$ cat config.mk
export PLATFORM = asap7
export DESIGN_NAME = pll_phase_sequencer
export DESIGN_NICKNAME = d
export VERILOG_FILES = /design/src/rtl/pll_phase_sequencer.sv
export SDC_FILE = /design/constraint.sdc
export NUM_CORES = 1
export LEC_CHECK = 0
export ABC_AREA = 1
export BUFFER_PORTS_ARGS = -buffer_cell BUFx2_ASAP7_75t_R
export CAP_MARGIN = 15
export CORE_MARGIN = 2.5
export CORE_UTILIZATION = 47
export CORNER = BC
export CTS_CLUSTER_SIZE = 20
export DETAILED_ROUTE_END_ITERATION = 12
export GPL_TIMING_DRIVEN = 0
export PLACE_DENSITY = 0.8
export SLEW_MARGIN = 20
export SYNTH_ARGS = -nofsm -noshare
export SYNTH_HDL_FRONTEND = slang
export SYNTH_SLANG_ARGS = --single-unit
$ cat constraint.sdc
# times in ps, capacitances in fF
create_clock -name clk -period 310 [get_ports clk]
set_input_delay 0 -clock clk [delete_from_list [all_inputs] [get_ports clk]]
set_output_delay 0 -clock clk [all_outputs]
set_load 2 [all_outputs]
$ cat src/rtl/pll_phase_sequencer.sv
`timescale 1ns/1ps
// pll_phase_sequencer
//   Drives the altpll dynamic phase-shift and clock-switch ports from the
//   command processor's PLL settings. A request (updatepll pulse) optionally
//   switches the input clock, then walks the PLL phase one step at a time in
//   the shortest direction using the phasestep/phasedone handshake.
//
// Ports
//   clk, rstn          system clock, asynchronous active-low reset
//   updatepll          one-clk request pulse; latches pll_clk_src/pll_clk_phase
//   pll_clk_src        requested input clock (0 = inclk0, 1 = inclk1)
//   pll_clk_phase      requested phase in steps (legal 0..PHASE_STEPS-1)
//   phasedone          altpll handshake, async, low while a step is in progress
//   activeclock        altpll currently selected input clock, async
//   phasecounterselect altpll counter select (constant COUNTER_SEL)
//   phaseupdown        altpll step direction, 1 = up
//   phasestep          altpll step strobe
//   scanclk            free-running altpll scan clock
//   clkswitch          altpll input clock switch strobe
//   current_phase      phase believed to be applied in the PLL
//   busy               FSM not idle or a request is pending
//   error              sticky; cleared when the next request is accepted
//   state_dbg          current FSM state (debug)
//
// Handshake: phasestep rises on a scanclk fall with phaseupdown valid in the
// same cycle, stays high for two scanclk rising edges and drops on the next
// scanclk fall; the PLL then signals completion by phasedone going low and
// returning high. Each phase of that wait is bounded by TIMEOUT scanclk periods.
module pll_phase_sequencer #(
  parameter int         SCANCLK_DIV   = 4,
  parameter int         PHASE_STEPS   = 64,
  parameter logic [2:0] COUNTER_SEL   = 3'b000,
  parameter int         SWITCH_CYCLES = 4,
  parameter int         TIMEOUT       = 1023
) (
  input  logic       clk,
  input  logic       rstn,
  input  logic       updatepll,
  input  logic       pll_clk_src,
  input  logic [7:0] pll_clk_phase,
  input  logic       phasedone,
  input  logic       activeclock,
  output logic [2:0] phasecounterselect,
  output logic       phaseupdown,
  output logic       phasestep,
  output logic       scanclk,
  output logic       clkswitch,
  output logic [7:0] current_phase,
  output logic       busy,
  output logic       error,
  output logic [3:0] state_dbg
);

  localparam int         DW   = $clog2(SCANCLK_DIV);
  localparam int         TW   = $clog2(TIMEOUT + 1);
  localparam int         SW   = $clog2(SWITCH_CYCLES + 1);
  localparam logic [7:0] PS8  = 8'(PHASE_STEPS);
  localparam logic [7:0] HALF = 8'(PHASE_STEPS / 2);
  localparam logic [7:0] PMAX = 8'(PHASE_STEPS - 1);

  typedef enum logic [3:0] {
    S_IDLE, S_CHECK, S_SWITCH, S_SWITCH_WAIT, S_PLAN,
    S_STEP_ASSERT, S_STEP_LOW, S_STEP_HIGH
  } state_t;

  state_t state, state_next;

  // scanclk divider
  logic [DW-1:0] div_cnt;
  logic          div_tick, scan_fall, scan_rise;

  assign div_tick  = (div_cnt == DW'(SCANCLK_DIV - 1));
  assign scan_fall = div_tick & scanclk;
  assign scan_rise = div_tick & ~scanclk;

  always_ff @(posedge clk or negedge rstn) begin
    if (!rstn) begin
      div_cnt <= '0;
      scanclk <= 1'b0;
    end else if (div_tick) begin
      div_cnt <= '0;
      scanclk <= ~scanclk;
    end else begin
      div_cnt <= div_cnt + DW'(1);
    end
  end

  // Both altpll status inputs are asynchronous to clk. phasedone idles high.
  logic pd_s1, pd_s, ac_s1, ac_s;
  always_ff @(posedge clk or negedge rstn) begin
    if (!rstn) begin
      pd_s1 <= 1'b1;
      pd_s  <= 1'b1;
      ac_s1 <= 1'b0;
      ac_s  <= 1'b0;
    end else begin
      pd_s1 <= phasedone;
      pd_s  <= pd_s1;
      ac_s1 <= activeclock;
      ac_s  <= ac_s1;
    end
  end

  logic          pend, pend_src;
  logic [7:0]    pend_phase;
  logic          target_src, dir_up;
  logic [7:0]    target_phase, remaining, diff;
  logic          bad_target;
  logic [1:0]    rise_cnt;
  logic [SW-1:0] sw_cnt;
  logic [TW-1:0] to_cnt;
  logic          to_hit;

  assign bad_target = (target_phase >= PS8);
  assign to_hit     = (to_cnt == TW'(TIMEOUT));

  // (target - current) mod PHASE_STEPS without a divider; only meaningful
  // for a legal target.
  assign diff = (target_phase >= current_phase) ? (target_phase - current_phase)
                                                : (target_phase + PS8 - current_phase);

  // State register
  always_ff @(posedge clk or negedge rstn) begin
    if (!rstn) state <= S_IDLE;
    else       state <= state_next;
  end

  // Next-state logic
  always_comb begin
    state_next = state;
    case (state)
      S_IDLE:        if (pend) state_next = S_CHECK;
      S_CHECK:       state_next = (target_src != ac_s) ? S_SWITCH : S_PLAN;
      S_SWITCH:      if (sw_cnt == SW'(SWITCH_CYCLES - 1)) state_next = S_SWITCH_WAIT;
      S_SWITCH_WAIT: begin
        if (ac_s == target_src) state_next = S_PLAN;
        else if (to_hit)        state_next = S_IDLE;
      end
      S_PLAN:        state_next = (bad_target || diff == 8'd0) ? S_IDLE : S_STEP_ASSERT;
      S_STEP_ASSERT: if (phasestep && scan_fall && rise_cnt == 2'd2) state_next = S_STEP_LOW;
      S_STEP_LOW: begin
        if (!pd_s)       state_next = S_STEP_HIGH;
        else if (to_hit) state_next = S_IDLE;
      end
      S_STEP_HIGH: begin
        if (pd_s)        state_next = (remaining == 8'd1) ? S_IDLE : S_STEP_ASSERT;
        else if (to_hit) state_next = S_IDLE;
      end
      default:       state_next = S_IDLE;
    endcase
  end

  // Output / control decode
  logic accept, set_bad, abort, step_done;
  always_comb begin
    busy      = (state != S_IDLE) | pend;
    state_dbg = state;
    accept    = (state == S_IDLE) & pend;
    set_bad   = (state == S_CHECK) & bad_target;
    step_done = (state == S_STEP_HIGH) & pd_s;
    abort     = to_hit & (((state == S_SWITCH_WAIT) & (ac_s != target_src)) |
                          ((state == S_STEP_LOW)    &  pd_s) |
                          ((state == S_STEP_HIGH)   & ~pd_s));
  end

  assign phasecounterselect = COUNTER_SEL;

  // Datapath
  always_ff @(posedge clk or negedge rstn) begin
    if (!rstn) begin
      pend          <= 1'b0;
      pend_src      <= 1'b0;
      pend_phase    <= 8'd0;
      target_src    <= 1'b0;
      target_phase  <= 8'd0;
      dir_up        <= 1'b1;
      remaining     <= 8'd0;
      current_phase <= 8'd0;
      error         <= 1'b0;
      phasestep     <= 1'b0;
      phaseupdown   <= 1'b1;
      rise_cnt      <= 2'd0;
      sw_cnt        <= '0;
      to_cnt        <= '0;
      clkswitch     <= 1'b0;
    end else begin
      if (accept) begin
        pend         <= 1'b0;
        error        <= 1'b0;
        target_src   <= pend_src;
        target_phase <= pend_phase;
      end
      // A pulse in the same cycle as acceptance (or while pending) wins.
      if (updatepll) begin
        pend       <= 1'b1;
        pend_src   <= pll_clk_src;
        pend_phase <= pll_clk_phase;
      end
      if (set_bad || abort) error <= 1'b1;

      clkswitch <= (state_next == S_SWITCH);
      sw_cnt    <= (state == S_SWITCH) ? sw_cnt + SW'(1) : '0;

      // Timeout counts scanclk periods spent in the current state.
      if (state_next != state)     to_cnt <= '0;
      else if (scan_rise && !to_hit) to_cnt <= to_cnt + TW'(1);

      if (state == S_PLAN) begin
        dir_up    <= (diff <= HALF);
        remaining <= (diff <= HALF) ? diff : (PS8 - diff);
      end

      if (state == S_STEP_ASSERT) begin
        if (!phasestep) begin
          if (scan_fall) begin
            phasestep   <= 1'b1;
            phaseupdown <= dir_up;
            rise_cnt    <= 2'd0;
          end
        end else begin
          if (scan_rise) rise_cnt <= rise_cnt + 2'd1;
          if (scan_fall && rise_cnt == 2'd2) phasestep <= 1'b0;
        end
      end

      if (step_done) begin
        remaining <= remaining - 8'd1;
        if (dir_up) current_phase <= (current_phase == PMAX) ? 8'd0 : current_phase + 8'd1;
        else        current_phase <= (current_phase == 8'd0) ? PMAX : current_phase - 8'd1;
      end
    end
  end

endmodule

$ cat asap7_excerpts/config.mk
# Excerpt of asap7/config.mk
# A value set with ?= is a default, which the design's own settings replace.
export DONT_USE_CELLS          = *x1p*_ASAP7* *xp*_ASAP7*
export DONT_USE_CELLS          += SDF* ICG*
export MIN_ROUTING_LAYER       ?= M2
export MIN_CLK_ROUTING_LAYER   ?= M4
export MAX_ROUTING_LAYER       ?= M7
$ cat asap7_excerpts/tech.lef
# Excerpt of asap7/lef/asap7_tech_1x_201209.lef
LAYER M2
  TYPE ROUTING ;
  DIRECTION HORIZONTAL ;
  WIDTH 0.018 ;
  PITCH 0.045 0.036 ;
END M2
LAYER M3
  TYPE ROUTING ;
  DIRECTION VERTICAL ;
  PITCH 0.036 ;
  WIDTH 0.018 ;
END M3
LAYER M4
  TYPE ROUTING ;
  DIRECTION HORIZONTAL ;
  PITCH 0.048 ;
  WIDTH 0.024 ;
END M4
LAYER M5
  TYPE ROUTING ;
  DIRECTION VERTICAL ;
  PITCH 0.048 ;
  WIDTH 0.024 ;
END M5
LAYER M6
  TYPE ROUTING ;
  DIRECTION HORIZONTAL ;
  PITCH 0.064 ;
  WIDTH 0.032 ;
END M6
LAYER M7
  TYPE ROUTING ;
  DIRECTION VERTICAL ;
  PITCH 0.064 ;
  WIDTH 0.032 ;
  TYPE ROUTING ;
  DIRECTION VERTICAL ;
END M7
# Excerpt of asap7/lef/asap7sc7p5t_28_R_1x_220121a.lef
SITE asap7sc7p5t
  CLASS CORE ;
  SIZE 0.054 BY 0.270 ;
END asap7sc7p5t
$ cat asap7_excerpts/setRC.tcl
# Excerpt of asap7/setRC.tcl
# Resistance in kohm and capacitance in fF, per um of wire. Final timing uses extracted values instead.
set_layer_rc -layer M2 -resistance 4.62311E-02 -capacitance 1.84542E-01
set_layer_rc -layer M3 -resistance 3.63251E-02 -capacitance 1.53955E-01
set_layer_rc -layer M4 -resistance 2.03083E-02 -capacitance 1.89434E-01
set_layer_rc -layer M5 -resistance 1.93005E-02 -capacitance 1.71593E-01
set_layer_rc -layer M6 -resistance 1.18619E-02 -capacitance 1.76146E-01
set_layer_rc -layer M7 -resistance 1.25311E-02 -capacitance 1.47030E-01
set_wire_rc -signal -resistance 3.23151E-02 -capacitance 1.73323E-01
set_wire_rc -clock -resistance 5.13971E-02 -capacitance 1.44549E-01
$ cat asap7_excerpts/cells.lib
/* Excerpt of the cell library that the flow read, with its values unchanged. It holds, for a
   selection of cell families, the type with the most total area after synthesis. Some cells of the
   worst setup path after synthesis are included. Some of that path's arcs have their delay table,
   with only the index points near the path's slews and loads. Of an arc's conditions, only those
   that set its delay on the path are kept. Further tables are examples, with their first few index
   points only. All files have the units and conditions of the first. Everything else is left out.
   */
/* asap7/lib/NLDM/asap7sc7p5t_AO_RVT_FF_nldm_211120.lib.gz */
library (asap7sc7p5t_AO_RVT_FF_nldm_211120) {
  delay_model : table_lookup;
  capacitive_load_unit (1,ff);
  leakage_power_unit : "1pW";
  time_unit : "1ps";
  voltage_unit : "1V";
  nom_temperature : 0;
  nom_voltage : 0.77;
  operating_conditions (PVT_0P77V_0C) {
    process : 1;
    temperature : 0;
    voltage : 0.77;
  }
  lu_table_template (delay_template_7x7_x1) {
    variable_1 : input_net_transition;
    variable_2 : total_output_net_capacitance;
  }
  cell (AO21x1_ASAP7_75t_R) {
    area : 0.08748;
    leakage_power () {
      value : 82.0151;
    }
    pin (Y) {
      direction : output;
      function : "(A1 * A2) + (B)";
      max_capacitance : 46.08;
      timing () {
        related_pin : "A2";
        timing_sense : positive_unate;
        timing_type : combinational;
        cell_fall (delay_template_7x7_x1) {
          index_1 ("10, 20");
          index_2 ("0.72, 1.44");
          values ( \
            "14.8948, 17.0571", \
            "17.4909, 19.6835" \
          );
        }
      }
    }
    pin (A1) {
      direction : input;
      capacitance : 0.620008;
      rise_capacitance : 0.620008;
      fall_capacitance : 0.611597;
    }
    pin (A2) {
      direction : input;
      capacitance : 0.634173;
      rise_capacitance : 0.634173;
      fall_capacitance : 0.634001;
    }
    pin (B) {
      direction : input;
      capacitance : 0.634463;
      rise_capacitance : 0.626818;
      fall_capacitance : 0.634463;
    }
  }
}
/* asap7/lib/NLDM/asap7sc7p5t_INVBUF_RVT_FF_nldm_220122.lib.gz */
library (asap7sc7p5t_INVBUF_RVT_FF_nldm_211120) {
  lu_table_template (delay_template_7x7_x1) {
    variable_1 : input_net_transition;
    variable_2 : total_output_net_capacitance;
  }
  cell (BUFx2_ASAP7_75t_R) {
    area : 0.0729;
    pin (Y) {
      direction : output;
      function : "A";
      max_capacitance : 92.16;
      timing () {
        related_pin : "A";
        timing_sense : positive_unate;
        timing_type : combinational;
        cell_fall (delay_template_7x7_x1) {
          index_1 ("10, 20");
          index_2 ("2.88, 5.76");
          values ( \
            "17.2451, 21.0313", \
            "20.3794, 24.1683" \
          );
        }
      }
    }
    pin (A) {
      direction : input;
      capacitance : 0.577042;
      rise_capacitance : 0.577042;
      fall_capacitance : 0.576706;
    }
  }
  cell (INVx1_ASAP7_75t_R) {
    area : 0.04374;
    pin (Y) {
      direction : output;
      function : "!A";
      max_capacitance : 46.08;
      timing () {
        related_pin : "A";
        timing_sense : negative_unate;
        timing_type : combinational;
        cell_rise (delay_template_7x7_x1) {
          index_1 ("5, 10, 20");
          index_2 ("2.88, 5.76");
          values ( \
            "10.9386, 18.4988", \
            "12.5882, 20.1878", \
            "16.0743, 23.6779" \
          );
        }
      }
    }
    pin (A) {
      direction : input;
      capacitance : 0.683716;
      rise_capacitance : 0.683678;
      fall_capacitance : 0.683716;
    }
  }
}
/* asap7/lib/NLDM/asap7sc7p5t_SIMPLE_RVT_FF_nldm_211120.lib.gz */
library (asap7sc7p5t_SIMPLE_RVT_FF_nldm_250407) {
  lu_table_template (delay_template_7x7) {
    variable_1 : input_net_transition;
    variable_2 : total_output_net_capacitance;
  }
  cell (FAx1_ASAP7_75t_R) {
    area : 0.20412;
    pin (CON) {
      direction : output;
      function : "(!A * !B) + (!A * !CI) + (!B * !CI)";
      max_capacitance : 46.08;
      timing () {
        related_pin : "CI";
        timing_sense : negative_unate;
        timing_type : combinational;
        when : "(!A * B)";
        cell_rise (delay_template_7x7) {
          index_1 ("10, 20, 40, 80");
          index_2 ("1.44, 2.88, 5.76");
          values ( \
            "18.8075, 26.4331, 41.4159", \
            "21.8717, 29.5052, 44.5427", \
            "27.7676, 35.8551, 50.8996", \
            "36.0523, 46.5197, 63.7903" \
          );
        }
      }
    }
    pin (SN) {
      direction : output;
      function : "(A * B * !CI) + (A * !B * CI) + (!A * B * CI) + (!A * !B * !CI)";
      max_capacitance : 46.08;
    }
    pin (A) {
      direction : input;
      capacitance : 2.04328;
      rise_capacitance : 2.04328;
      fall_capacitance : 2.0414;
    }
    pin (B) {
      direction : input;
      capacitance : 2.24198;
      rise_capacitance : 2.23871;
      fall_capacitance : 2.24198;
    }
    pin (CI) {
      direction : input;
      capacitance : 1.65129;
      rise_capacitance : 1.64904;
      fall_capacitance : 1.65129;
    }
  }
  cell (NAND2x1_ASAP7_75t_R) {
    area : 0.08748;
    cell_leakage_power : 73.0228;
    leakage_power () {
      value : 73.0228;
    }
    pin (Y) {
      direction : output;
      function : "(!A) + (!B)";
      max_capacitance : 46.08;
      timing () {
        related_pin : "B";
        timing_sense : negative_unate;
        timing_type : combinational;
        cell_rise (delay_template_7x7) {
          index_1 ("10, 20");
          index_2 ("0.72, 1.44");
          values ( \
            "7.80387, 9.91639", \
            "10.0462, 12.84" \
          );
        }
      }
    }
    pin (A) {
      direction : input;
      capacitance : 1.07898;
      rise_capacitance : 1.07898;
      fall_capacitance : 1.04531;
    }
    pin (B) {
      direction : input;
      capacitance : 1.08055;
      rise_capacitance : 1.07894;
      fall_capacitance : 1.08055;
    }
  }
  cell (NOR2x1_ASAP7_75t_R) {
    area : 0.08748;
    cell_leakage_power : 45.8729;
    leakage_power () {
      value : 45.8729;
    }
    pin (Y) {
      direction : output;
      function : "(!A * !B)";
      max_capacitance : 46.08;
    }
    pin (A) {
      direction : input;
      capacitance : 1.08944;
      rise_capacitance : 1.05275;
      fall_capacitance : 1.08944;
    }
    pin (B) {
      direction : input;
      capacitance : 1.10419;
      rise_capacitance : 1.10419;
      fall_capacitance : 1.10223;
    }
  }
  cell (NOR3x1_ASAP7_75t_R) {
    area : 0.16038;
    pin (Y) {
      direction : output;
      function : "(!A * !B * !C)";
      max_capacitance : 46.08;
      timing () {
        related_pin : "B";
        timing_sense : negative_unate;
        timing_type : combinational;
        cell_fall (delay_template_7x7) {
          index_1 ("20, 40, 80");
          index_2 ("0.72, 1.44");
          values ( \
            "12.4117, 14.5672", \
            "15.9457, 18.6904", \
            "20.7883, 24.4235" \
          );
        }
      }
    }
    pin (A) {
      direction : input;
      capacitance : 1.43523;
      rise_capacitance : 1.43523;
      fall_capacitance : 1.43052;
    }
    pin (B) {
      direction : input;
      capacitance : 1.39649;
      rise_capacitance : 1.34722;
      fall_capacitance : 1.39649;
    }
    pin (C) {
      direction : input;
      capacitance : 1.3572;
      rise_capacitance : 1.30257;
      fall_capacitance : 1.3572;
    }
  }
  cell (XOR2x2_ASAP7_75t_R) {
    area : 0.16038;
    cell_leakage_power : 157.72;
    leakage_power () {
      value : 157.72;
    }
    pin (Y) {
      direction : output;
      function : "(A * !B) + (!A * B)";
      max_capacitance : 92.16;
      timing () {
        related_pin : "A";
        timing_sense : non_unate;
        timing_type : combinational;
        cell_rise (delay_template_7x7) {
          index_1 ("5, 10");
          index_2 ("1.44, 2.88");
          values ( \
            "23.4709, 26.0977", \
            "24.9618, 27.5928" \
          );
        }
      }
    }
    pin (A) {
      direction : input;
      capacitance : 0.995826;
      rise_capacitance : 0.918719;
      fall_capacitance : 0.995826;
    }
    pin (B) {
      direction : input;
      capacitance : 1.08174;
      rise_capacitance : 1.08174;
      fall_capacitance : 1.0752;
    }
  }
}
/* asap7/lib/NLDM/asap7sc7p5t_SEQ_RVT_FF_nldm_220123.lib */
library (asap7sc7p5t_SEQ_RVT_FF_nldm_220123) {
  power_lut_template (passive_power_template_7x1) {
    variable_1 : input_transition_time;
  }
  cell (DFFASRHQNx1_ASAP7_75t_R) {
    area : 0.37908;
    leakage_power () {
      value : 190.671;
    }
    pin (QN) {
      direction : output;
      function : "IQN";
      max_capacitance : 46.08;
    }
    pin (CLK) {
      direction : input;
      capacitance : 0.503152;
      rise_capacitance : 0.503152;
      fall_capacitance : 0.502958;
      internal_power () {
        when : "(!D * !RESETN * !SETN * !QN)";
        rise_power (passive_power_template_7x1) {
          index_1 ("5, 10, 20");
          values ( \
            "0.3345, 0.32966, 0.324972" \
          );
        }
      }
    }
    pin (D) {
      direction : input;
      capacitance : 0.623429;
      rise_capacitance : 0.623429;
      fall_capacitance : 0.620511;
    }
    pin (RESETN) {
      direction : input;
      capacitance : 0.802909;
      rise_capacitance : 0.802909;
      fall_capacitance : 0.800303;
    }
    pin (SETN) {
      direction : input;
      capacitance : 1.16446;
      rise_capacitance : 1.16211;
      fall_capacitance : 1.16446;
    }
    ff (IQN,IQNN) {
      clear : "!SETN";
      clocked_on : "CLK";
      next_state : "!D";
      preset : "!RESETN";
    }
  }
}
### Use of the excerpt's cells after synthesis

Instances and area:

| library cell | count | area of all instances (um^2) |
|---|---|---|
| DFFASRHQNx1 | 65 | 24.640 |
| XOR2x2 | 29 | 4.651 |
| NOR2x1 | 52 | 4.549 |
| NAND2x1 | 48 | 4.199 |
| AO21x1 | 43 | 3.762 |
| INVx1 | 77 | 3.368 |
| NOR3x1 | 12 | 1.925 |
| BUFx2 | 12 | 0.875 |
| FAx1 | 2 | 0.408 |
| other types (25) | 164 | 18.079 |
| total | 504 | 66.456 |

### Cell delays on the worst setup path before layout

No wires, ideal clock.

| launch | value |
|---|---|
| path type | flip-flop to flip-flop |
| clock arrival at the launching flip-flop | 0.0 ps |

Arcs:

| library cell | pins | edge in and out | input slew (ps) | load capacitance (fF) | cell delay (ps) |
|---|---|---|---|---|---|
| DFFASRHQNx1 | CLK to QN | rise to fall | 0.0 | 0.58 | 34.2 |
| BUFx2 | A to Y | fall to fall | 13.4 | 5.47 | 21.7 |
| INVx1 | A to Y | fall to rise | 16.6 | 4.16 | 18.3 |
| NAND2x1 | B to Y | rise to fall | 27.7 | 1.65 | 11.5 |
| FAx1 | CI to CON | fall to rise | 15.1 | 3.23 | 29.8 |
| INVx1 | A to Y | rise to fall | 54.4 | 2.94 | 20.8 |
| FAx1 | CI to CON | fall to rise | 26.1 | 1.77 | 25.4 |
| INVx1 | A to Y | rise to fall | 38.3 | 1.92 | 14.6 |
| AO21x1 | A2 to Y | fall to fall | 18.0 | 1.00 | 17.8 |
| XOR2x2 | A to Y | fall to rise | 8.6 | 2.82 | 27.1 |
| INVx1 | A to Y | rise to fall | 13.1 | 1.05 | 7.4 |
| NAND2x1 | A to Y | fall to rise | 8.6 | 2.97 | 15.1 |
| AOI21x1 | B to Y | rise to fall | 22.9 | 1.08 | 9.6 |
| NAND2x1 | B to Y | fall to rise | 12.1 | 1.09 | 9.4 |
| AOI21x1 | A2 to Y | rise to fall | 15.1 | 2.42 | 11.4 |
| OAI21x1 | A2 to Y | fall to rise | 18.9 | 0.69 | 10.3 |
| BUFx3 | A to Y | rise to rise | 13.4 | 13.47 | 25.6 |
| NOR3x1 | B to Y | rise to fall | 29.9 | 0.62 | 13.8 |

| end of the path | value |
|---|---|
| arrival time | 323.9 ps |
| data required time | 302.9 ps |
| setup slack | -21.0 ps |

==> metrics <==
status=completed; skew final=around 2.8 ps; RD Place Congestion=0.5435; most frequent cell after synthesis=INVx1; Place WS=-30.42 ps; All-Layer GR Usage=0.05556; nets@finish=approximately 680; worst-path fanout max=5; via count=4,715; Post-DP Area=74.18 um2; multi-input combinational cell area=36.77 um2; core area=137.3 um2; Cell Pwr Density=31,550 mW/mm2; number of routed nets with antenna violations=0; DRC Markers=0; clk root buf=BUFx4; drt wl/cell=around 1.6 um; Fill cells=~650; CTS Buffer Depth=2; Synth area leaders=DFFASRHQNx1 37%, XOR2x2 7.0%, NOR2x1 6.8%; CP cell instances=BUFx6f -> INVx4 -> NAND2x2 -> FAx1 -> INVx1 -> FAx1 -> INVx1 -> AO21x1 -> XOR2x2 -> NOR2x1 -> OAI21x1 -> OAI21x1 -> NAND3x1 -> NAND2x2 -> NOR3x1; Final Hold Viols=0; Die Height=16.89 um; final worst path period need=308.1 ps; drt pass-1 iters=4; critical path capture point type=flip-flop; H-tree levels=3; maxcap violations=0; Die Wd=~17 um; HPWL Detailed=roughly 950 um; Net Switching=1311 uW; design area=a little over 80 um2; Setup WS post-layout=1.934 ps; Die Area=about 290 um2; port buffer count=29; Syn Inst Count=slightly above 500; vias in the first global route=about 4.5k; Worst slew margin=0.2539; Lkg Pwr=around 0.042 uW; cell taking the most area after synthesis=DFFASRHQNx1; area share of the largest cell type after synthesis=0.3708; RSZ-0062 raised after global routing=yes; register area share after synthesis=0.3708; largest net degree at the start of global routing=66; Reg area=24.64 um2; Final setup viols=0; Slew @ Worst Pin=238.8 ps; combinational share of power=0.725; Iter 0 DRT Violations=160; CTS tree=done; Crit-path slowest cell=DFFASRHQNx1; share of cells above drive strength 1=0.2972; Worst EP required=~340 ps; TritonCTS Buffers=9; syn_area_per_cell=0.1319 um2; Switching Fraction=0.5159; Sink Count=65; Area growth, synth to finish=21.24%; critical path's top delay family=simple AND/OR/NAND/NOR gates; Tcrit/Tclk final=0.9938; Initial Util=0.4840; clock share of power=0.093; drt via density=between 6 and 7; Netlist cell types=34; first-pass GRT wire length=2103 um; maximum VDD drop=9886 uV; Worst setup SP type=flip-flop; crit path kind=flip-flop to flip-flop; Fin Hold WS=0.3507 ps; Post-Route Utilization=0.5868; WP data arrival=about 340 ps; Hold WC Path Type=input port to asynchronous set/reset pin; mapped cell area=66.46 um2; Max Freq=between 3000 and 4000 MHz; cell internal pwr=1231 uW; Most used DFF post-synth=DFFASRHQNx1; worst-skew pair later-pin latency=approximately 47 ps; WL final=1248 um; FF+latch count, synth=between 60 and 70; CP Buf/Inv Count=4; Reg power frac=0.183; Final Max Tran Viols=0; IO Count=35; grt ovf=0; n_diodes=0; critical path's largest stage delay=43 ps; Clk pin slew, worst setup/hold paths=18 ps; Commonest cells post-synth=77 x INVx1, 65 x DFFASRHQNx1, 52 x NOR2x1; row count=43; YS warnings=1; Async S/R FF share, synth=1.000
power by group through the flow:
| stage | Sequential, uW | Clock [uW] | Combinational, uW |
|---|---|---|---|
| after global placement | 468 | 0 | 1730 |
| after CTS | 464 | 239 | 1830 |
| after detailed placement | 470 | 0 | 1760 |
| final | 464 | 235 | 1840 |
| after floorplan | 460 | 0 | 1580 |
| after global routing | 471 | 249 | 1930 |
sequential cells by signal, indices dropped and copies added, names as in the netlist, 2 cells and up:
name	flops
div_cnt	2
state_dbg	3
pend_phase	8
current_phase	8
rise_cnt	2
to_cnt	10
remaining	8
sw_cnt	3
target_phase	8
worst reg2reg max path, stage by stage (launching register included):
cell and delay (ps):
DFFASRHQNx1 43, BUFx6f 16, INVx4 6, NAND2x2 6, FAx1 20, INVx1 17
FAx1 23, INVx1 16, AO21x1 19, XOR2x2 28, NOR2x1 12, OAI21x1 9
OAI21x1 17, NAND3x1 28, NAND2x2 20, NOR3x1 15
worst paths after layout:
| kind | start | end | slack, ps | cells after the start |
|---|---|---|---|---|
| setup / recovery | current_phase[0] | to_cnt[1] | 2 | 15 |
| hold / removal | rstn | to_cnt[1] | 0.4 | 2 |
| setup reg to reg | current_phase[0] | to_cnt[1] | 2 | 15 |
| hold reg to reg | ac_s1 | ac_s | 31 | 1 |
| max in group asynchronous | rstn | dir_up | 216 | 2 |
| min in group clk | updatepll | pend_phase[3] | 5 | 5 |
layout make-up:
cell class,count,share of cell area
Clock inverter,5,0.008143
Tie cell,69,0.03746
Timing Repair Buffer,85,0.07908
Tap cell,86,0.03113
Sequential cell,65,0.3058
Multi-Input combinational cell,339,0.4564
Inverter,81,0.04578
Clock buffer,11,0.01574
Buffer,18,0.02045
stage by stage:
step | total power [uW] | std cells | setup TNS (ps)
floorplan | 2044 | 571 | -94.03
global placement | 2201 | 686 | -310.0
detailed placement | 2227 | 686 | -350.2
CTS | 2537 | 757 | -0.08726
global route | 2649 | 759 | -78.55
finish | 2542 | 759 | 0
layout by cell type (no fill, tap or decap), types with 2 or more instances in the layout:
| master | Yosys | layout |
|---|---|---|
| BUFx2 | 12 | 88 |
| INVx1 | 77 | 76 |
| DFFASRHQNx1 | 65 | 65 |
| TIEHIx1 | 1 | 65 |
| NOR2x1 | 52 | 52 |
| NAND2x1 | 48 | 47 |
| AO21x1 | 43 | 43 |
| XOR2x2 | 29 | 29 |
| AND3x1 | 28 | 28 |
| OAI21x1 | 28 | 28 |
| AOI21x1 | 27 | 27 |
| AND2x2 | 18 | 18 |
| NOR3x1 | 12 | 12 |
| OA21x2 | 12 | 12 |
| BUFx3 | 4 | 10 |
| BUFx4 | 0 | 9 |
| XNOR2x2 | 8 | 8 |
| NAND3x1 | 8 | 8 |
| NAND2x2 | 4 | 6 |
| AND4x1 | 6 | 6 |
| BUFx6f | 2 | 5 |
| INVx4 | 0 | 4 |
| OR4x1 | 4 | 4 |
| TIELOx1 | 1 | 4 |
| INVx2 | 3 | 3 |
| FAx1 | 2 | 2 |
| BUFx8 | 0 | 2 |
cells by family (layout without fill, tap and decap cells):
logic type               after synthesis  count (layout)  share of synthesized area
other                                  2              69                   0.001316
AND/OR/NAND/NOR                      182             183                     0.2677
flip-flops                            65              65                     0.3708
AO/OA/AOI/OAI                        116             116                     0.1852
adder cells (fa/ha/maj)                3               3                   0.008118
buffers and inverters                 99             200                    0.07767
XOR/XNOR                              37              37                    0.08929
metal layers:
metal  share of wire  vias to the layer above  GRT usage  wire (um)
M1                 -                     1867          -          -
M2              0.35                     2598     0.1162        440
M3              0.53                      222     0.1182        660
M4             0.097                       28    0.02123        121
M5             0.021                        0    0.01306         26
M6                 0                        0          0          0
M7                 0                        -          0          0
timing repair:
| action | CTS | global route |
|---|---|---|
| pin swaps | 13 | 7 |
| gates resized for setup | 4 | 0 |
| hold buffers | 48 | 0 |
| setup endpoints to repair | 16 | 10 |
| hold endpoints to repair | 19 | 0 |
| cloned | 2 | 0 |
| setup buffers | 5 | 2 |
Note: power is estimated with default switching activity, not from simulation.
